`src/rtl/rat_mem_pkg.sv`:
```
// Shared constants and loader state type for the program-memory sequencing logic.
package rat_mem_pkg;

    localparam int unsigned ADDR_W = 10;
    localparam int unsigned DATA_W = 18;
    localparam int unsigned DEPTH  = 1024;

    typedef enum logic [2:0] {
        IDLE,
        LOAD,
        VERIFY,
        VWAIT,
        FIN
    } prog_ld_state_t;

endpackage

```
`src/rtl/csum_acc.sv`:
```
// Modular accumulator with synchronous clear (priority) and enable; wraps silently at W bits.
module csum_acc #(
    parameter int unsigned W = rat_mem_pkg::DATA_W
) (
    input  logic         clk,
    input  logic         rst,
    input  logic         clr,
    input  logic         en,
    input  logic [W-1:0] din,
    output logic [W-1:0] sum
);

    logic [W-1:0] sum_q;
    logic [W-1:0] sum_d;

    always_comb begin
        sum_d = sum_q;
        if (clr) begin
            sum_d = '0;
        end else if (en) begin
            sum_d = sum_q + din;
        end
    end

    always_ff @(posedge clk or posedge rst) begin
        if (rst) begin
            sum_q <= '0;
        end else begin
            sum_q <= sum_d;
        end
    end

    assign sum = sum_q;

endmodule

```
`src/rtl/prog_loader.sv`:
```
// Program-memory sequencer: MCU fetch passthrough, streamed load with checksum, readback verify.
module prog_loader
    import rat_mem_pkg::*;
(
    input  logic              CLK,
    input  logic              RST,
    input  logic              START,
    input  logic [ADDR_W:0]   LEN,
    input  logic [DATA_W-1:0] IN_DATA,
    input  logic              IN_VALID,
    output logic              IN_READY,
    input  logic [ADDR_W-1:0] FETCH_ADDR,
    output logic [ADDR_W-1:0] MEM_ADDR,
    output logic              MEM_WE,
    output logic [DATA_W-1:0] MEM_WDATA,
    input  logic [DATA_W-1:0] MEM_RDATA,
    output logic              CPU_RST,
    output logic              BUSY,
    output logic              DONE,
    output logic              ERR,
    output logic [DATA_W-1:0] CHECKSUM
);

    localparam int unsigned LEN_W = ADDR_W + 1;

    prog_ld_state_t    state_q, state_d;
    logic [LEN_W-1:0]  cnt_q, cnt_d;
    logic [LEN_W-1:0]  len_q, len_d;
    logic              rv_q, rv_d;
    logic              cpu_rst_q, cpu_rst_d;
    logic              err_q, err_d;

    logic              csum_clr, csum_en;
    logic              rsum_clr;
    logic [DATA_W-1:0] csum, rsum;
    logic              len_ok;
    logic              last_cnt;

    assign len_ok   = (LEN != '0) && (LEN <= LEN_W'(DEPTH));
    // Counter is one bit wider than the address so LEN=DEPTH reaches DEPTH-1 without wrapping.
    assign last_cnt = (cnt_q == (len_q - LEN_W'(1)));

    always_comb begin
        state_d   = state_q;
        cnt_d     = cnt_q;
        len_d     = len_q;
        rv_d      = 1'b0;
        cpu_rst_d = cpu_rst_q;
        err_d     = err_q;
        csum_clr  = 1'b0;
        csum_en   = 1'b0;
        rsum_clr  = 1'b0;
        IN_READY  = 1'b0;
        MEM_WE    = 1'b0;
        MEM_WDATA = '0;
        MEM_ADDR  = cnt_q[ADDR_W-1:0];
        BUSY      = 1'b0;
        DONE      = 1'b0;

        case (state_q)
            IDLE: begin
                MEM_ADDR = FETCH_ADDR;
                if (START) begin
                    if (len_ok) begin
                        len_d     = LEN;
                        cnt_d     = '0;
                        csum_clr  = 1'b1;
                        rsum_clr  = 1'b1;
                        err_d     = 1'b0;
                        cpu_rst_d = 1'b1;
                        state_d   = LOAD;
                    end else begin
                        err_d = 1'b1;
                    end
                end
            end
            LOAD: begin
                BUSY     = 1'b1;
                IN_READY = 1'b1;
                if (IN_VALID) begin
                    MEM_WE    = 1'b1;
                    MEM_WDATA = IN_DATA;
                    csum_en   = 1'b1;
                    if (last_cnt) begin
                        cnt_d   = '0;
                        state_d = VERIFY;
                    end else begin
                        cnt_d = cnt_q + LEN_W'(1);
                    end
                end
            end
            VERIFY: begin
                BUSY = 1'b1;
                // Read data for this address arrives next cycle; rv_q marks it for accumulation.
                rv_d = 1'b1;
                if (last_cnt) begin
                    cnt_d   = '0;
                    state_d = VWAIT;
                end else begin
                    cnt_d = cnt_q + LEN_W'(1);
                end
            end
            VWAIT: begin
                BUSY    = 1'b1;
                state_d = FIN;
            end
            FIN: begin
                MEM_ADDR  = FETCH_ADDR;
                DONE      = 1'b1;
                cpu_rst_d = 1'b0;
                if (rsum != csum) begin
                    err_d = 1'b1;
                end
                state_d = IDLE;
            end
            default: begin
                state_d = IDLE;
            end
        endcase
    end

    always_ff @(posedge CLK or posedge RST) begin
        if (RST) begin
            state_q   <= IDLE;
            cnt_q     <= '0;
            len_q     <= '0;
            rv_q      <= 1'b0;
            cpu_rst_q <= 1'b0;
            err_q     <= 1'b0;
        end else begin
            state_q   <= state_d;
            cnt_q     <= cnt_d;
            len_q     <= len_d;
            rv_q      <= rv_d;
            cpu_rst_q <= cpu_rst_d;
            err_q     <= err_d;
        end
    end

    csum_acc #(.W(DATA_W)) u_load_sum (
        .clk (CLK),
        .rst (RST),
        .clr (csum_clr),
        .en  (csum_en),
        .din (IN_DATA),
        .sum (csum)
    );

    csum_acc #(.W(DATA_W)) u_read_sum (
        .clk (CLK),
        .rst (RST),
        .clr (rsum_clr),
        .en  (rv_q),
        .din (MEM_RDATA),
        .sum (rsum)
    );

    assign CPU_RST  = cpu_rst_q;
    assign ERR      = err_q;
    assign CHECKSUM = csum;

endmodule

```
`config.mk`:
```
export PLATFORM = asap7
export DESIGN_NAME = prog_loader
export DESIGN_NICKNAME = d
export VERILOG_FILES = /design/src/rtl/rat_mem_pkg.sv /design/src/rtl/csum_acc.sv /design/src/rtl/prog_loader.sv
export SDC_FILE = /design/constraint.sdc
export NUM_CORES = 1
export LEC_CHECK = 0
export ABC_CLOCK_PERIOD_IN_PS = 470
export BUFFER_PORTS_ARGS = -buffer_cell BUFx2_ASAP7_75t_R
export CAP_MARGIN = 5
export CORE_UTILIZATION = 55
export CORNER = TC
export DETAILED_ROUTE_END_ITERATION = 10
export GPL_ROUTABILITY_DRIVEN = 1
export PLACE_DENSITY = 0.86
export SLEW_MARGIN = 30
export SYNTH_ARGS = -nofsm -noshare
export SYNTH_HDL_FRONTEND = slang
export SYNTH_SLANG_ARGS = --single-unit
```
`constraint.sdc`:
```
# times in ps, capacitances in fF
create_clock -name CLK -period 470 [get_ports CLK]
set_input_delay 0 -clock CLK [delete_from_list [all_inputs] [get_ports CLK]]
set_output_delay 0 -clock CLK [all_outputs]
set_load 1 [all_outputs]
```
`asap7_excerpts/config.mk`:
```
# From asap7/config.mk (excerpt)
# The design's config.mk overrides what is set with ?=.
export DONT_USE_CELLS          = *x1p*_ASAP7* *xp*_ASAP7*
export DONT_USE_CELLS          += SDF* ICG*
export MIN_ROUTING_LAYER       ?= M2
export MIN_CLK_ROUTING_LAYER   ?= M4
export MAX_ROUTING_LAYER       ?= M7
```
`asap7_excerpts/tech.lef`:
```
# From asap7/lef/asap7_tech_1x_201209.lef (excerpt)
LAYER M2
  TYPE ROUTING ;
  DIRECTION HORIZONTAL ;
  WIDTH 0.018 ;
  PITCH 0.045 0.036 ;
END M2
LAYER M3
  TYPE ROUTING ;
  DIRECTION VERTICAL ;
  PITCH 0.036 ;
  WIDTH 0.018 ;
END M3
LAYER M4
  TYPE ROUTING ;
  DIRECTION HORIZONTAL ;
  PITCH 0.048 ;
  WIDTH 0.024 ;
END M4
LAYER M5
  TYPE ROUTING ;
  DIRECTION VERTICAL ;
  PITCH 0.048 ;
  WIDTH 0.024 ;
END M5
LAYER M6
  TYPE ROUTING ;
  DIRECTION HORIZONTAL ;
  PITCH 0.064 ;
  WIDTH 0.032 ;
END M6
LAYER M7
  TYPE ROUTING ;
  DIRECTION VERTICAL ;
  PITCH 0.064 ;
  WIDTH 0.032 ;
  TYPE ROUTING ;
  DIRECTION VERTICAL ;
END M7
# From asap7/lef/asap7sc7p5t_28_R_1x_220121a.lef (excerpt)
SITE asap7sc7p5t
  CLASS CORE ;
  SIZE 0.054 BY 0.270 ;
END asap7sc7p5t
```
`asap7_excerpts/setRC.tcl`:
```
# From asap7/setRC.tcl (excerpt)
# Resistance in kohm and capacitance in fF, per um of wire. Final timing uses extracted values instead.
set_layer_rc -layer M2 -resistance 4.62311E-02 -capacitance 1.84542E-01
set_layer_rc -layer M3 -resistance 3.63251E-02 -capacitance 1.53955E-01
set_layer_rc -layer M4 -resistance 2.03083E-02 -capacitance 1.89434E-01
set_layer_rc -layer M5 -resistance 1.93005E-02 -capacitance 1.71593E-01
set_layer_rc -layer M6 -resistance 1.18619E-02 -capacitance 1.76146E-01
set_layer_rc -layer M7 -resistance 1.25311E-02 -capacitance 1.47030E-01
set_wire_rc -signal -resistance 3.23151E-02 -capacitance 1.73323E-01
set_wire_rc -clock -resistance 5.13971E-02 -capacitance 1.44549E-01
```
`asap7_excerpts/cells.lib`:
```
/* An excerpt, not the whole library; the values are those that the flow read. Cells: for some kinds
   of gate, the type with the most total area after synthesis of the first run. It also covers part
   of the worst setup path after layout of the first run. Delay tables are given for some arcs of
   that path. Further tables are examples, with their first few index points only. All files have
   the units and conditions of the first. Other cells, attributes and tables are omitted. */
/* asap7/lib/NLDM/asap7sc7p5t_INVBUF_RVT_TT_nldm_220122.lib.gz */
library (asap7sc7p5t_INVBUF_RVT_TT_nldm_211120) {
  delay_model : table_lookup;
  capacitive_load_unit (1,ff);
  leakage_power_unit : "1pW";
  time_unit : "1ps";
  voltage_unit : "1V";
  nom_temperature : 25;
  nom_voltage : 0.7;
  operating_conditions (PVT_0P7V_25C) {
    process : 1;
    temperature : 25;
    voltage : 0.7;
  }
  lu_table_template (delay_template_7x7_x1) {
    variable_1 : input_net_transition;
    variable_2 : total_output_net_capacitance;
  }
  cell (BUFx2_ASAP7_75t_R) {
    area : 0.0729;
    pin (Y) {
      direction : output;
      function : "A";
      timing () {
        related_pin : "A";
        timing_sense : positive_unate;
        timing_type : combinational;
        cell_fall (delay_template_7x7_x1) {
          index_1 ("5, 10, 20, 40, 80, 160, 320");
          index_2 ("1.44, 2.88, 5.76, 11.52, 23.04, 46.08, 92.16");
          values ( \
            "18.469, 21.5177, 26.7805, 36.4587, 55.2937, 92.8053, 167.651", \
            "20.1543, 23.2247, 28.4881, 38.1668, 57.0363, 94.5265, 169.396", \
            "23.8343, 26.8191, 32.0155, 41.7962, 60.6564, 98.2173, 173.081", \
            "30.2713, 33.4216, 38.7057, 48.4234, 67.1997, 104.667, 179.54", \
            "39.1506, 42.5447, 48.1008, 57.9234, 76.8625, 114.324, 189.127", \
            "51.4428, 55.2048, 61.1634, 71.2342, 90.1515, 127.804, 202.553", \
            "67.8243, 72.1925, 78.8022, 89.4095, 108.375, 145.638, 220.33" \
          );
        }
      }
    }
    pin (A) {
      direction : input;
      capacitance : 0.534279;
      rise_capacitance : 0.534279;
      fall_capacitance : 0.53423;
    }
  }
}
/* asap7/lib/NLDM/asap7sc7p5t_SEQ_RVT_TT_nldm_220123.lib */
library (asap7sc7p5t_SEQ_RVT_TT_nldm_220123) {
  power_lut_template (passive_power_template_7x1) {
    variable_1 : input_transition_time;
  }
  cell (DFFASRHQNx1_ASAP7_75t_R) {
    area : 0.37908;
    leakage_power () {
      value : 288.555;
    }
    pin (QN) {
      direction : output;
      function : "IQN";
    }
    pin (CLK) {
      direction : input;
      capacitance : 0.462899;
      rise_capacitance : 0.462899;
      fall_capacitance : 0.461096;
      internal_power () {
        when : "(!D * !RESETN * !SETN * !QN)";
        rise_power (passive_power_template_7x1) {
          index_1 ("5, 10, 20");
          values ( \
            "0.267014, 0.264108, 0.259228" \
          );
        }
      }
    }
    pin (D) {
      direction : input;
      capacitance : 0.561679;
      rise_capacitance : 0.561679;
      fall_capacitance : 0.558755;
    }
    pin (RESETN) {
      direction : input;
      capacitance : 0.73979;
      rise_capacitance : 0.73979;
      fall_capacitance : 0.737324;
    }
    pin (SETN) {
      direction : input;
      capacitance : 1.07945;
      rise_capacitance : 1.07724;
      fall_capacitance : 1.07945;
    }
    ff (IQN,IQNN) {
      clear : "!SETN";
      clocked_on : "CLK";
      next_state : "!D";
      preset : "!RESETN";
    }
  }
}
/* asap7/lib/NLDM/asap7sc7p5t_SIMPLE_RVT_TT_nldm_211120.lib.gz */
library (asap7sc7p5t_SIMPLE_RVT_TT_nldm_211120) {
  lu_table_template (delay_template_7x7_x1) {
    variable_1 : input_net_transition;
    variable_2 : total_output_net_capacitance;
  }
  cell (AND2x2_ASAP7_75t_R) {
    area : 0.08748;
    leakage_power () {
      value : 149.786;
    }
    pin (Y) {
      direction : output;
      function : "(A * B)";
    }
    pin (A) {
      direction : input;
      capacitance : 0.483326;
      rise_capacitance : 0.483326;
      fall_capacitance : 0.470103;
    }
    pin (B) {
      direction : input;
      capacitance : 0.526322;
      rise_capacitance : 0.526025;
      fall_capacitance : 0.526322;
    }
  }
  cell (NAND2x1_ASAP7_75t_R) {
    area : 0.08748;
    pin (Y) {
      direction : output;
      function : "(!A) + (!B)";
      timing () {
        related_pin : "B";
        timing_sense : negative_unate;
        timing_type : combinational;
        cell_rise (delay_template_7x7_x1) {
          index_1 ("5, 10, 20, 40, 80, 160, 320");
          index_2 ("0.72, 1.44, 2.88, 5.76, 11.52, 23.04, 46.08");
          values ( \
            "8.419, 11.4826, 17.3441, 28.825, 51.5979, 97.0323, 187.847", \
            "10.162, 13.1686, 19.0423, 30.5922, 53.3917, 98.8044, 189.635", \
            "13.3084, 16.7799, 22.6515, 34.1504, 57.0868, 102.469, 193.251", \
            "17.7759, 22.5123, 29.8862, 41.8162, 64.6018, 110.272, 200.694", \
            "24.1527, 30.6965, 40.686, 55.8825, 79.3889, 124.63, 215.237", \
            "33.4962, 42.2914, 56.0224, 77.1194, 108.249, 155.287, 246.146", \
            "47.5216, 58.9688, 78.0247, 106.629, 149.89, 212.137, 307.112" \
          );
        }
      }
    }
    pin (A) {
      direction : input;
      capacitance : 0.990183;
      rise_capacitance : 0.990183;
      fall_capacitance : 0.953971;
    }
    pin (B) {
      direction : input;
      capacitance : 0.990331;
      rise_capacitance : 0.988843;
      fall_capacitance : 0.990331;
    }
  }
  cell (XNOR2x2_ASAP7_75t_R) {
    area : 0.16038;
    leakage_power () {
      value : 236.537;
    }
    pin (Y) {
      direction : output;
      function : "(A * B) + (!A * !B)";
    }
    pin (A) {
      direction : input;
      capacitance : 0.972655;
      rise_capacitance : 0.968393;
      fall_capacitance : 0.972655;
    }
    pin (B) {
      direction : input;
      capacitance : 0.940348;
      rise_capacitance : 0.940348;
      fall_capacitance : 0.83577;
    }
  }
}
```
-- Cells and area after synthesis of the first run, for the excerpt's cell types
- instances and area (library cell ; number ; area (µm²)):
    DFFASRHQNx1 ; 64 ; 24.261
    XNOR2x2 ; 38 ; 6.094
    AND2x2 ; 69 ; 6.036
    NAND2x1 ; 41 ; 3.587
    BUFx2 ; 23 ; 1.677
    types not in the excerpt (44) ; 436 ; 44.454
    total ; 671 ; 86.109

-- Slew, load and delay along the final worst setup path of the first run
With extracted wires. A load is pins plus wire; the timer also models wire resistance, so a delay can differ from the table's value at that load.
- kind: register to output
- launch clock arrival: 62.3 ps
- arc by arc (library cell ; timing arc ; edge in and out ; input wire delay (ps) ; input transition (ps) ; fanout ; load (fF) ; arc delay (ps) ; output arrival (ps)):
    DFFASRHQNx1 ; CLK->QN ; rise->fall ; 0.0 ; 20.8 ; 11 ; 7.92 ; 93.7 ; 155.9
    OA21x2 ; A2->Y ; fall->fall ; 0.5 ; 73.3 ; 3 ; 3.60 ; 46.5 ; 203.0
    AND2x2 ; B->Y ; fall->fall ; 0.2 ; 20.7 ; 2 ; 1.77 ; 25.3 ; 228.5
    NAND2x1 ; B->Y ; fall->rise ; 0.1 ; 11.4 ; 10 ; 8.61 ; 41.7 ; 270.3
    INVx1 ; A->Y ; rise->fall ; 0.7 ; 85.6 ; 21 ; 14.78 ; 78.5 ; 349.5
    BUFx3 ; A->Y ; fall->fall ; 0.5 ; 117.5 ; 11 ; 9.44 ; 52.9 ; 403.0
    AND2x2 ; B->Y ; fall->fall ; 1.9 ; 31.2 ; 1 ; 0.69 ; 26.3 ; 431.2
    BUFx2 ; A->Y ; fall->fall ; 0.1 ; 7.9 ; 1 ; 1.28 ; 19.1 ; 450.4
- arrival: 450.5 ps
- data required time: 470.0 ps
- path slack: 19.5 ps

==> summary.txt, run 1 <==
Run status: completed
Number of nets at the end of the flow: 972
Sum of overflow across all layers after global routing: 0
Internal power: 0.7787 mW
Critical Path Sink Type: primary output
Tightest slew margin relative to the limit: 0.5516
RSZ-0062 raised after global routing: no
CTS Root Buffer Type: BUFx4
Maximum number of pins on one net before global-route repair: 49
M2 WL: 680 um
Ranking of synthesized cells by area: DFFASRHQNx1 (28%), XNOR2x2 (7.1%), AND2x2 (7.0%)
Finished Layout Cells: 1006
Layout cell share with drive strength beyond 1: 0.4923
Wire length on M4: 215 um
IO Count: 113
R2R Path Start: u_read_sum.sum[0]
Overall die width: 14.51 um
Final Hold Vio Count: 0
Global-route usage over all layers: 0.1109
Sequential cell fraction of total power: 0.252
Number of distinct library cells after synthesis: 49
Netlist Area Pre-Place: 86.11 um2
Fraction of registers with async set or reset after synthesis: 1.000
Leakage power: 80.38 nW
Count of buffers from port buffering: 112
Final core utilization: 0.6835
Tmin final: 450.5 ps
Critical register-to-register path endpoint: u_read_sum.sum[16]
Num CTS Buffers: 9
Core Box Area: 154.9 um2
Placer congestion estimate: 0.6040
Critical Path RT: 470 ps
Most instantiated flip-flop cell in the synthesis netlist: DFFASRHQNx1
Post-detailed-placement half-perimeter wirelength: 1466 um
DRC violations left: 0
# diodes: 0
Switching Share: 0.4133
Area after detailed placement: 98.37 um2
TritonCTS clock tree: done
Total Routed Length: 1917 um
Tightest hold margin: 1.842 ps
Biggest fanout along the worst timing path: 21
Register area share after synthesis: 0.2817
Mean cell area of the mapped netlist: 0.1283 um2
Synthesis warning total: 1
Dominant cell by count in the synthesized netlist: AND2x2
Antenna-violating nets left: 0
Standard-cell row count: 46
Worst skew pair latency: 63 ps
Aggregate negative setup slack: 0 ps
Crit-path most repeated cell: AND2x2
Fraction of the cycle the final worst path needs: 0.9585
Combinational Power Share: 0.642
Final Max Slew Viols: 0
Final clock skew: 3.904 ps
Amount of wire on M3 after detailed routing: 952 um
Crit path arrival time: 450 ps
Worst Tran Pin Value: 143.5 ps
Detailed Route Iter0 Violations: 161
Number of max-cap violations: 0
Synthesized instance count: 671
Critical path class: reg2out
Length of the first detailed-routing pass in iterations: 4
Highest clock rate: 2.220 GHz
Synthesis-to-finish area growth: 22.98%
Height of the die: 14.51 um
Number of global-route vias before repair: 6583
Fillers: 786
Final design instance area without fill: 105.9 um2
Total net switching power: 0.5486 mW
Clock transition at the registers of the reported paths: 22 ps
Count of state elements after synthesis: 64
Largest stage delay, worst path: 94 ps
Post-placement cell count: 919
Proportion of power drawn by the clock network: 0.106
VDD IR-drop max: 3.209 mV
Critical Path Source: state_q[0]
Total number of clock tree sinks: 64
Power density normalized to cell area: 12530 nW/um2
Cell type contributing the most total cell area after synthesis: DFFASRHQNx1
Avg Vias per Cell: 7.102
Number of gates resized after cts: 0
Worst hold-check path type: in2reg
Setup crit start kind: flip-flop
Post-synth top cells: AND2x2 (69), DFFASRHQNx1 (64), AND3x1 (55), INVx1 (55), AO21x1 (47)
FF-to-FF setup slack: 31 ps
Starting utilization of the core area: 0.5558
Top-area cell type share of the netlist area: 0.2817
Worst path cell trace: OA21x2, AND2x2, NAND2x1, INVx1, BUFx3, AND2x2, BUFx2
Vias after detailed routing: 7145
Total of endpoints with negative setup slack in the final report: 0
Routed wirelength normalized by instance count: 1.906 um
End point of the critical path: MEM_WDATA[4]
Max Buffers Root-to-Sink: 2
Critical path's slowest cell: DFFASRHQNx1
Count of H-tree levels built during CTS: 3
Number of cells on the worst reg-to-reg path: 13
Die Outline Area: 210.6 um2
First-pass GRT wire length: 3055 um
-- flip-flops by register name, indices dropped and copies added (netlist names) --
| register | flops |
|---|---|
| len_q | 11 |
| CPU_RST | 1 |
| ERR | 1 |
| u_read_sum.sum | 18 |
| state_q | 3 |
| u_load_sum.sum | 18 |
| rv_q | 1 |
| cnt_q | 11 |
-- how the worst min path moves through the flow --
stage / start / to / slack [ps] / cells past startpoint
final: MEM_RDATA[14] / u_read_sum.sum[14] / 2 / 5
after global routing: MEM_RDATA[14] / u_read_sum.sum[14] / 0.3 / 5
after CTS: MEM_RDATA[17] / u_read_sum.sum[17] / 0.01 / 4
after detailed placement: LEN[2] / len_q[2] / 29 / 2
after global placement: LEN[1] / len_q[1] / 28 / 2
after floorplan: LEN[2] / len_q[2] / 11 / 1
-- cells by family after synthesis --
group / count (synthesis) / share of synthesized area
xor+xnor: 78 / 0.1465
compound gates: 157 / 0.2039
flops: 64 / 0.2817
simple gates: 254 / 0.2687
other cells: 1 / 0.0005080
fa+ha+maj: 24 / 0.03827
buf+inv: 93 / 0.06045
-- repair_timing --
item,CTS,global route
setup endpoints to repair,0,0
hold buffers,65,4
setup buffers,0,0
endpoints found under the hold margin,85,13
-- layout by cell type, fill, tap and decap left out, types with 33 or more instances in the layout --
cell and count:
TIEHIx1 64, XNOR2x2 38, AND3x1 55, NAND2x1 41, XOR2x2 33, INVx1 54, AND2x2 69, DFFASRHQNx1 64
AO21x1 47, BUFx2 181
-- metrics by stage --
step / setup WS [ps] / power (mW)
6_report: 19.53 / 1.327
3_3_place_gp: 42.73 / 1.151
5_1_grt: 0.8861 / 1.378
3_5_place_dp: 38.14 / 1.160
2_1_floorplan: 51.69 / 1.036
4_1_cts: 20.13 / 1.322
-- area by class of cell --
class	instances	area [um2]	share of cell area
multi-input combinational	513	56.60	0.5345
sequential	64	24.26	0.2291
timing repair buffer	191	14.36	0.1356
inverter	66	3.106	0.02933
tie	64	2.799	0.02644
tap	92	2.683	0.02533
clock buffer	14	1.910	0.01804
clock inverter	2	0.1750	0.001652
-- routing by layer --
metal | up-vias | part of all wire | track usage
M7 | - | 0 | 0
M6 | 0 | 0 | 0
M4 | 76 | 0.11 | 0.02905
M5 | 0 | 0.037 | 0.03344
M2 | 3845 | 0.35 | 0.2548
M1 | 2700 | - | -
M3 | 524 | 0.50 | 0.2231
-- power by group through the flow --
| stage | Combinational [mW] | Clock (mW) | Sequential, mW |
|---|---|---|---|
| CTS | 0.847 | 0.141 | 0.334 |
| global placement | 0.814 | 0 | 0.337 |
| detailed placement | 0.822 | 0 | 0.338 |
| global route | 0.891 | 0.147 | 0.340 |
| finish | 0.853 | 0.140 | 0.334 |
| floorplan | 0.727 | 0 | 0.309 |
-- worst max-delay path: cells and delay by family (launching register included) --
kind | cells | cell delay, ps
AO/OA/AOI/OAI | 1 | 47
buffers and inverters | 3 | 151
flip-flops | 1 | 94
AND/OR/NAND/NOR | 3 | 93
Power figures use the tool's default switching activity.
==> run 2: changes to the inputs <==
SETUP_SLACK_MARGIN = 40.0   (was not set)
==> summary.txt, run 2 (synthesis gave the netlist of run 1 again) <==
Run status: completed
Worst skew pair latency: 63 ps
Total of endpoints with negative setup slack in the final report: 0
Leakage power: 81.20 nW
Critical path class: reg2reg
M2 WL: 692 um
DRC violations left: 0
Count of H-tree levels built during CTS: 3
Number of global-route vias before repair: 6592
Number of max-cap violations: 0
Global-route usage over all layers: 0.1110
Fraction of the cycle the final worst path needs: 0.9125
Number of cells on the worst reg-to-reg path: 13
R2R Path Start: u_read_sum.sum[0]
Standard-cell row count: 46
Clock transition at the registers of the reported paths: 22 ps
Post-detailed-placement half-perimeter wirelength: 1466 um
Tightest slew margin relative to the limit: 0.6975
Overall die width: 14.51 um
Height of the die: 14.51 um
Tightest hold margin: 1.909 ps
Final Hold Vio Count: 0
TritonCTS clock tree: done
Starting utilization of the core area: 0.5558
Die Outline Area: 210.6 um2
Routed wirelength normalized by instance count: 1.911 um
Combined flip-flop and latch cell area: 24.26 um2
Total Routed Length: 1932 um
Hold Startpoint: MEM_RDATA[14]
Placer congestion estimate: 0.6040
Max Buffers Root-to-Sink: 2
Setup crit start kind: flip-flop
CTS Root Buffer Type: BUFx4
# diodes: 0
Maximum number of pins on one net before global-route repair: 49
Worst Tran Pin Value: 96.79 ps
Avg Vias per Cell: 7.083
RSZ-0062 raised after global routing: yes
Detailed Route Iter0 Violations: 164
Tmin final: 428.9 ps
Power density normalized to cell area: 12580 nW/um2
Synthesis-to-finish area growth: 23.60%
Antenna-violating nets left: 0
Num CTS Buffers: 9
Endpoint of the worst hold-timing path: u_read_sum.sum[14]
VDD IR-drop max: 3.216 mV
Wire length on M4: 206 um
Layout cell share with drive strength beyond 1: 0.4973
FF-to-FF setup slack: 41 ps
Highest clock rate: 2.332 GHz
Critical register-to-register path endpoint: u_read_sum.sum[16]
Fillers: 778
Vias after detailed routing: 7161
Critical Path RT: 516 ps
Critical Path Sink Type: flip-flop
Total number of clock tree sinks: 64
IO Count: 113
First-pass GRT wire length: 3058 um
Biggest fanout along the worst timing path: 4
Final Max Slew Viols: 0
Final core utilization: 0.6870
Core Box Area: 154.9 um2
Crit path arrival time: 475 ps
Final clock skew: 4.096 ps
Number of nets at the end of the flow: 977
Length of the first detailed-routing pass in iterations: 4
Aggregate negative setup slack: 0 ps
Most used cells in the layout excluding fill and tap cells: BUFx2 (181), AND2x2 (68), DFFASRHQNx1 (64), TIEHIx1 (64), AND3x1 (55)
Area occupied by multi-input gates: 56.66 um2
Worst hold-check path type: in2reg
Amount of wire on M3 after detailed routing: 962 um
Most common cell after layout, fill and taps aside: BUFx2
Count of buffers from port buffering: 112
Cell depth of the worst hold path: 5
Sum of overflow across all layers after global routing: 0
## run 2: cell types whose count changed in the layout (fill, tap and decap cells not counted), sizes merged
cell,change
BUF,+5
## run 2: how the worst max path moves through the flow
stage	startpoint	end	slack (ps)
after CTS	u_read_sum.sum[0]	u_read_sum.sum[16]	41
after global routing	u_read_sum.sum[0]	u_read_sum.sum[16]	31
final	u_read_sum.sum[0]	u_read_sum.sum[16]	41
after detailed placement	u_load_sum.sum[0]	u_load_sum.sum[16]	38
after floorplan	u_load_sum.sum[0]	u_load_sum.sum[16]	52
after global placement	u_load_sum.sum[0]	u_load_sum.sum[16]	43
## run 2: through the flow
stage	worst slack, ps	std cells	power [mW]	instance area, um2
2_1_floorplan	51.69	734	1.036	88.87
6_report	41.12	1011	1.339	106.4
5_1_grt	31.27	1011	1.389	106.4
4_1_cts	40.87	1001	1.324	105.3
3_3_place_gp	42.73	919	1.151	98.37
3_5_place_dp	38.14	919	1.160	98.37
## run 2: area by class of cell
class                           count  area share
Multi-Input combinational cell    513      0.5323
Timing Repair Buffer              196      0.1390
Clock inverter                      2    0.001644
Clock buffer                       14     0.01795
Inverter                           66     0.02959
Tie cell                           64     0.02630
Sequential cell                    64      0.2279
Tap cell                           92     0.02521
## run 2: where the power goes
part           leakage (nW)  total (mW)  switching (mW)  internal (mW)
Combinational          67.9       0.864           0.391          0.474
Sequential             10.6       0.334           0.101          0.233
Clock                  2.75       0.140          0.0616         0.0789
## run 2: repair_timing
| item | in CTS | in global routing |
|---|---|---|
| setup buffers | 1 | 4 |
| endpoints found under the hold margin | 85 | 13 |
| pin swaps | 0 | 9 |
| setup endpoints to repair | 9 | 10 |
| hold buffers | 65 | 4 |
| resized for setup | 2 | 2 |
## run 2: routing by layer
layer | share of wire | track usage
M7 | 0 | 0
M2 | 0.36 | 0.2548
M5 | 0.036 | 0.03344
M3 | 0.50 | 0.2235
M4 | 0.11 | 0.02905
M6 | 0 | 0
## run 2: worst max-delay path: stages (launching register included)
cell and delay [ps]:
DFFASRHQNx1 68, INVx2 16, AND2x2 25, FAx1 29, INVx1 16, MAJx2 32, AO221x1 28, OA211x2 40
AO21x1 27, AO21x1 29, AO32x1 35, XNOR2x1 25, OAI21x1 13, AND3x1 27
==> run 3: changes to the inputs <==
ABC_AREA = 1   (was not set)
REMOVE_ABC_BUFFERS = 1   (was not set)
==> summary.txt, run 3 <==
Post-synth top cells: INVx1 (125), NOR2x1 (73), NAND2x1 (70), DFFASRHQNx1 (64), XOR2x2 (59)
Number of distinct library cells after synthesis: 39
Count of state elements after synthesis: 64
Power after layout: 1.469 mW
Overall die width: 14.89 um
Starting utilization of the core area: 0.5599
Dominant cell by count in the synthesized netlist: INVx1
Standard-cell row count: 47
Most common cell after layout, fill and taps aside: BUFx2
Critical Path Source: len_q[1]
Setup crit start kind: flip-flop
Height of the die: 14.89 um
DRC violations left: 0
Critical path's slowest cell: DFFASRHQNx1
Run status: completed
Number of nets at the end of the flow: 1037
Number of max-cap violations: 0
Count of buffers from port buffering: 112
Critical register-to-register path endpoint: cnt_q[1]
Fraction of the cycle the final worst path needs: 0.8310
Total Routed Length: 1918 um
Crit-path most repeated cell: NOR2x2
Power density normalized to cell area: 13400 nW/um2
VDD IR-drop max: 3.595 mV
Number of gates resized after cts: 0
Finished Layout Cells: 1072
Post-detailed-placement half-perimeter wirelength: 1509 um
Routed wirelength normalized by instance count: 1.789 um
Total of endpoints with negative setup slack in the final report: 0
Netlist Area Pre-Place: 91.32 um2
Sum of overflow across all layers after global routing: 0
Wire length on M4: 206 um
Post-placement cell count: 1006
Highest clock rate: 2.560 GHz
Detailed Route Iter0 Violations: 131
Ranking of synthesized cells by area: DFFASRHQNx1 (27%), XOR2x2 (10%), NOR2x1 (7.0%)
Die Outline Area: 221.6 um2
Global-route usage over all layers: 0.1060
TritonCTS clock tree: done
Final Max Slew Viols: 0
First-pass GRT wire length: 3087 um
Aggregate negative setup slack: 0 ps
Num CTS Buffers: 9
RSZ-0062 raised after global routing: no
Endpoint of the worst hold-timing path: u_read_sum.sum[4]
Mean cell area of the mapped netlist: 0.1222 um2
Layout cell share with drive strength beyond 1: 0.3630
Clock transition at the registers of the reported paths: 22 ps
Placer congestion estimate: 0.5871
M2 WL: 691 um
Most used cells in the layout excluding fill and tap cells: BUFx2 (165), INVx1 (124), NOR2x1 (73)
Critical path class: reg2reg
Biggest fanout along the worst timing path: 9
Fraction of registers with async set or reset after synthesis: 1.000
Critical Path Sink Type: flip-flop
CP Buf/Inv Count: 2
Cell type contributing the most total cell area after synthesis: DFFASRHQNx1
Maximum number of pins on one net before global-route repair: 39
Core Box Area: 163.1 um2
Tmin final: 390.6 ps
Setup bufs post-CTS: 0
Synthesis-to-finish area growth: 20.09%
Worst Tran Pin Value: 122.2 ps
Count of H-tree levels built during CTS: 3
Synthesis warning total: 1
Largest stage delay, worst path: 84 ps
Critical Path RT: 515 ps
Avg Vias per Cell: 6.703
Hold Startpoint: MEM_RDATA[4]
Antenna-violating nets left: 0
Worst skew pair latency: 63 ps
R2R Path Start: len_q[1]
FF-to-FF setup slack: 79 ps
Number of hold buffers added after cts: 50
Final Hold Vio Count: 0
Final core utilization: 0.6724
Top-area cell type share of the netlist area: 0.2657
IO Count: 113
Cell depth of the worst hold path: 4
Amount of wire on M3 after detailed routing: 935 um
Worst path cell trace: NAND2x2, NOR2x2, NAND2x2, INVx2, NOR2x1, XOR2x1, INVx1, NAND2x1, NOR2x1, AOI21x1, NOR2x2, NOR2x2
Max Buffers Root-to-Sink: 2
Leakage power: 79.00 nW
Tightest slew margin relative to the limit: 0.6181
Worst path top cell family by delay: simple AND/OR/NAND/NOR gates
Number of cells on the worst reg-to-reg path: 12
Synthesized instance count: 747
Most instantiated flip-flop cell in the synthesis netlist: DFFASRHQNx1
Crit path arrival time: 436 ps
Total number of clock tree sinks: 64
# diodes: 0
Vias after detailed routing: 7186
Final clock skew: 4.321 ps
Fillers: 818
Register area share after synthesis: 0.2657
CTS Root Buffer Type: BUFx4
Worst hold-check path type: in2reg
Number of global-route vias before repair: 6638
Length of the first detailed-routing pass in iterations: 4
[run 3: cell types whose count changed after synthesis, moves of 17 or more]
| cell | change |
|---|---|
| INVx1 | +70 |
| NOR2x1 | +60 |
| NAND2x1 | +29 |
| XOR2x2 | +26 |
| MAJx2 | -20 |
| AND2x2 | -19 |
| AOI21x1 | +19 |
| OAI21x1 | +18 |
| OA21x2 | -17 |
[run 3: kinds of logic (layout without fill, tap and decap cells)]
family / Yosys count / in the layout / synth area share
adder cells (fa/ha/maj): 4 / 4 / 0.007345
AO/OA/AOI/OAI: 161 / 161 / 0.1962
buffers and inverters: 143 / 311 / 0.07536
flip-flops: 64 / 64 / 0.2657
other: 1 / 64 / 0.0004790
AND/OR/NAND/NOR: 287 / 287 / 0.3019
XOR/XNOR: 87 / 87 / 0.1530
[run 3: worst max-delay path by stage]
stage	end	depth (start not counted)	slack, ps
3_5_place_dp	cnt_q[4]	11	80
6_report	cnt_q[1]	12	79
5_1_grt	cnt_q[7]	11	66
4_1_cts	cnt_q[1]	11	85
2_1_floorplan	u_read_sum.sum[11]	6	80
3_3_place_gp	cnt_q[2]	12	88
[run 3: layout make-up]
type | count | area, um2 | share of cell area
Inverter | 129 | 5.730 | 0.05225
Clock buffer | 14 | 1.677 | 0.01529
Multi-Input combinational cell | 539 | 60.13 | 0.5483
Tap cell | 94 | 2.741 | 0.02500
Sequential cell | 64 | 24.26 | 0.2212
Tie cell | 64 | 2.799 | 0.02553
Timing Repair Buffer | 167 | 12.23 | 0.1116
Clock inverter | 1 | 0.08748 | 0.0007978
[run 3: metrics by stage]
stage	cell area [um2]	hold slack (ps)	setup WS, ps
final	109.7	3.189	79.42
after global routing	109.7	1.301	66.05
after floorplan	92.90	7.908	79.94
after global placement	104.2	29.18	88.07
after CTS	109.6	0.2985	84.52
after detailed placement	104.2	27.95	80.34
[run 3: power by group]
| part | total [mW] | switching [mW] | internal (mW) |
|---|---|---|---|
| clock | 0.126 | 0.0597 | 0.0660 |
| combinational | 1.02 | 0.546 | 0.477 |
| sequential | 0.321 | 0.0893 | 0.231 |
| total | 1.47 | 0.695 | 0.774 |
[run 3: worst min-delay path, stage by stage]
cell     delay [ps]
BUFx2            16
XNOR2x2          31
NAND2x1          10
AO32x1           23
[run 3: layer usage]
metal,vias to the layer above,share of wire,GRT usage
M2,3841,0.36,0.2415
M1,2766,-,-
M7,-,0,0
M6,0,0,0
M3,478,0.49,0.2113
M4,99,0.11,0.02609
M5,2,0.043,0.03853
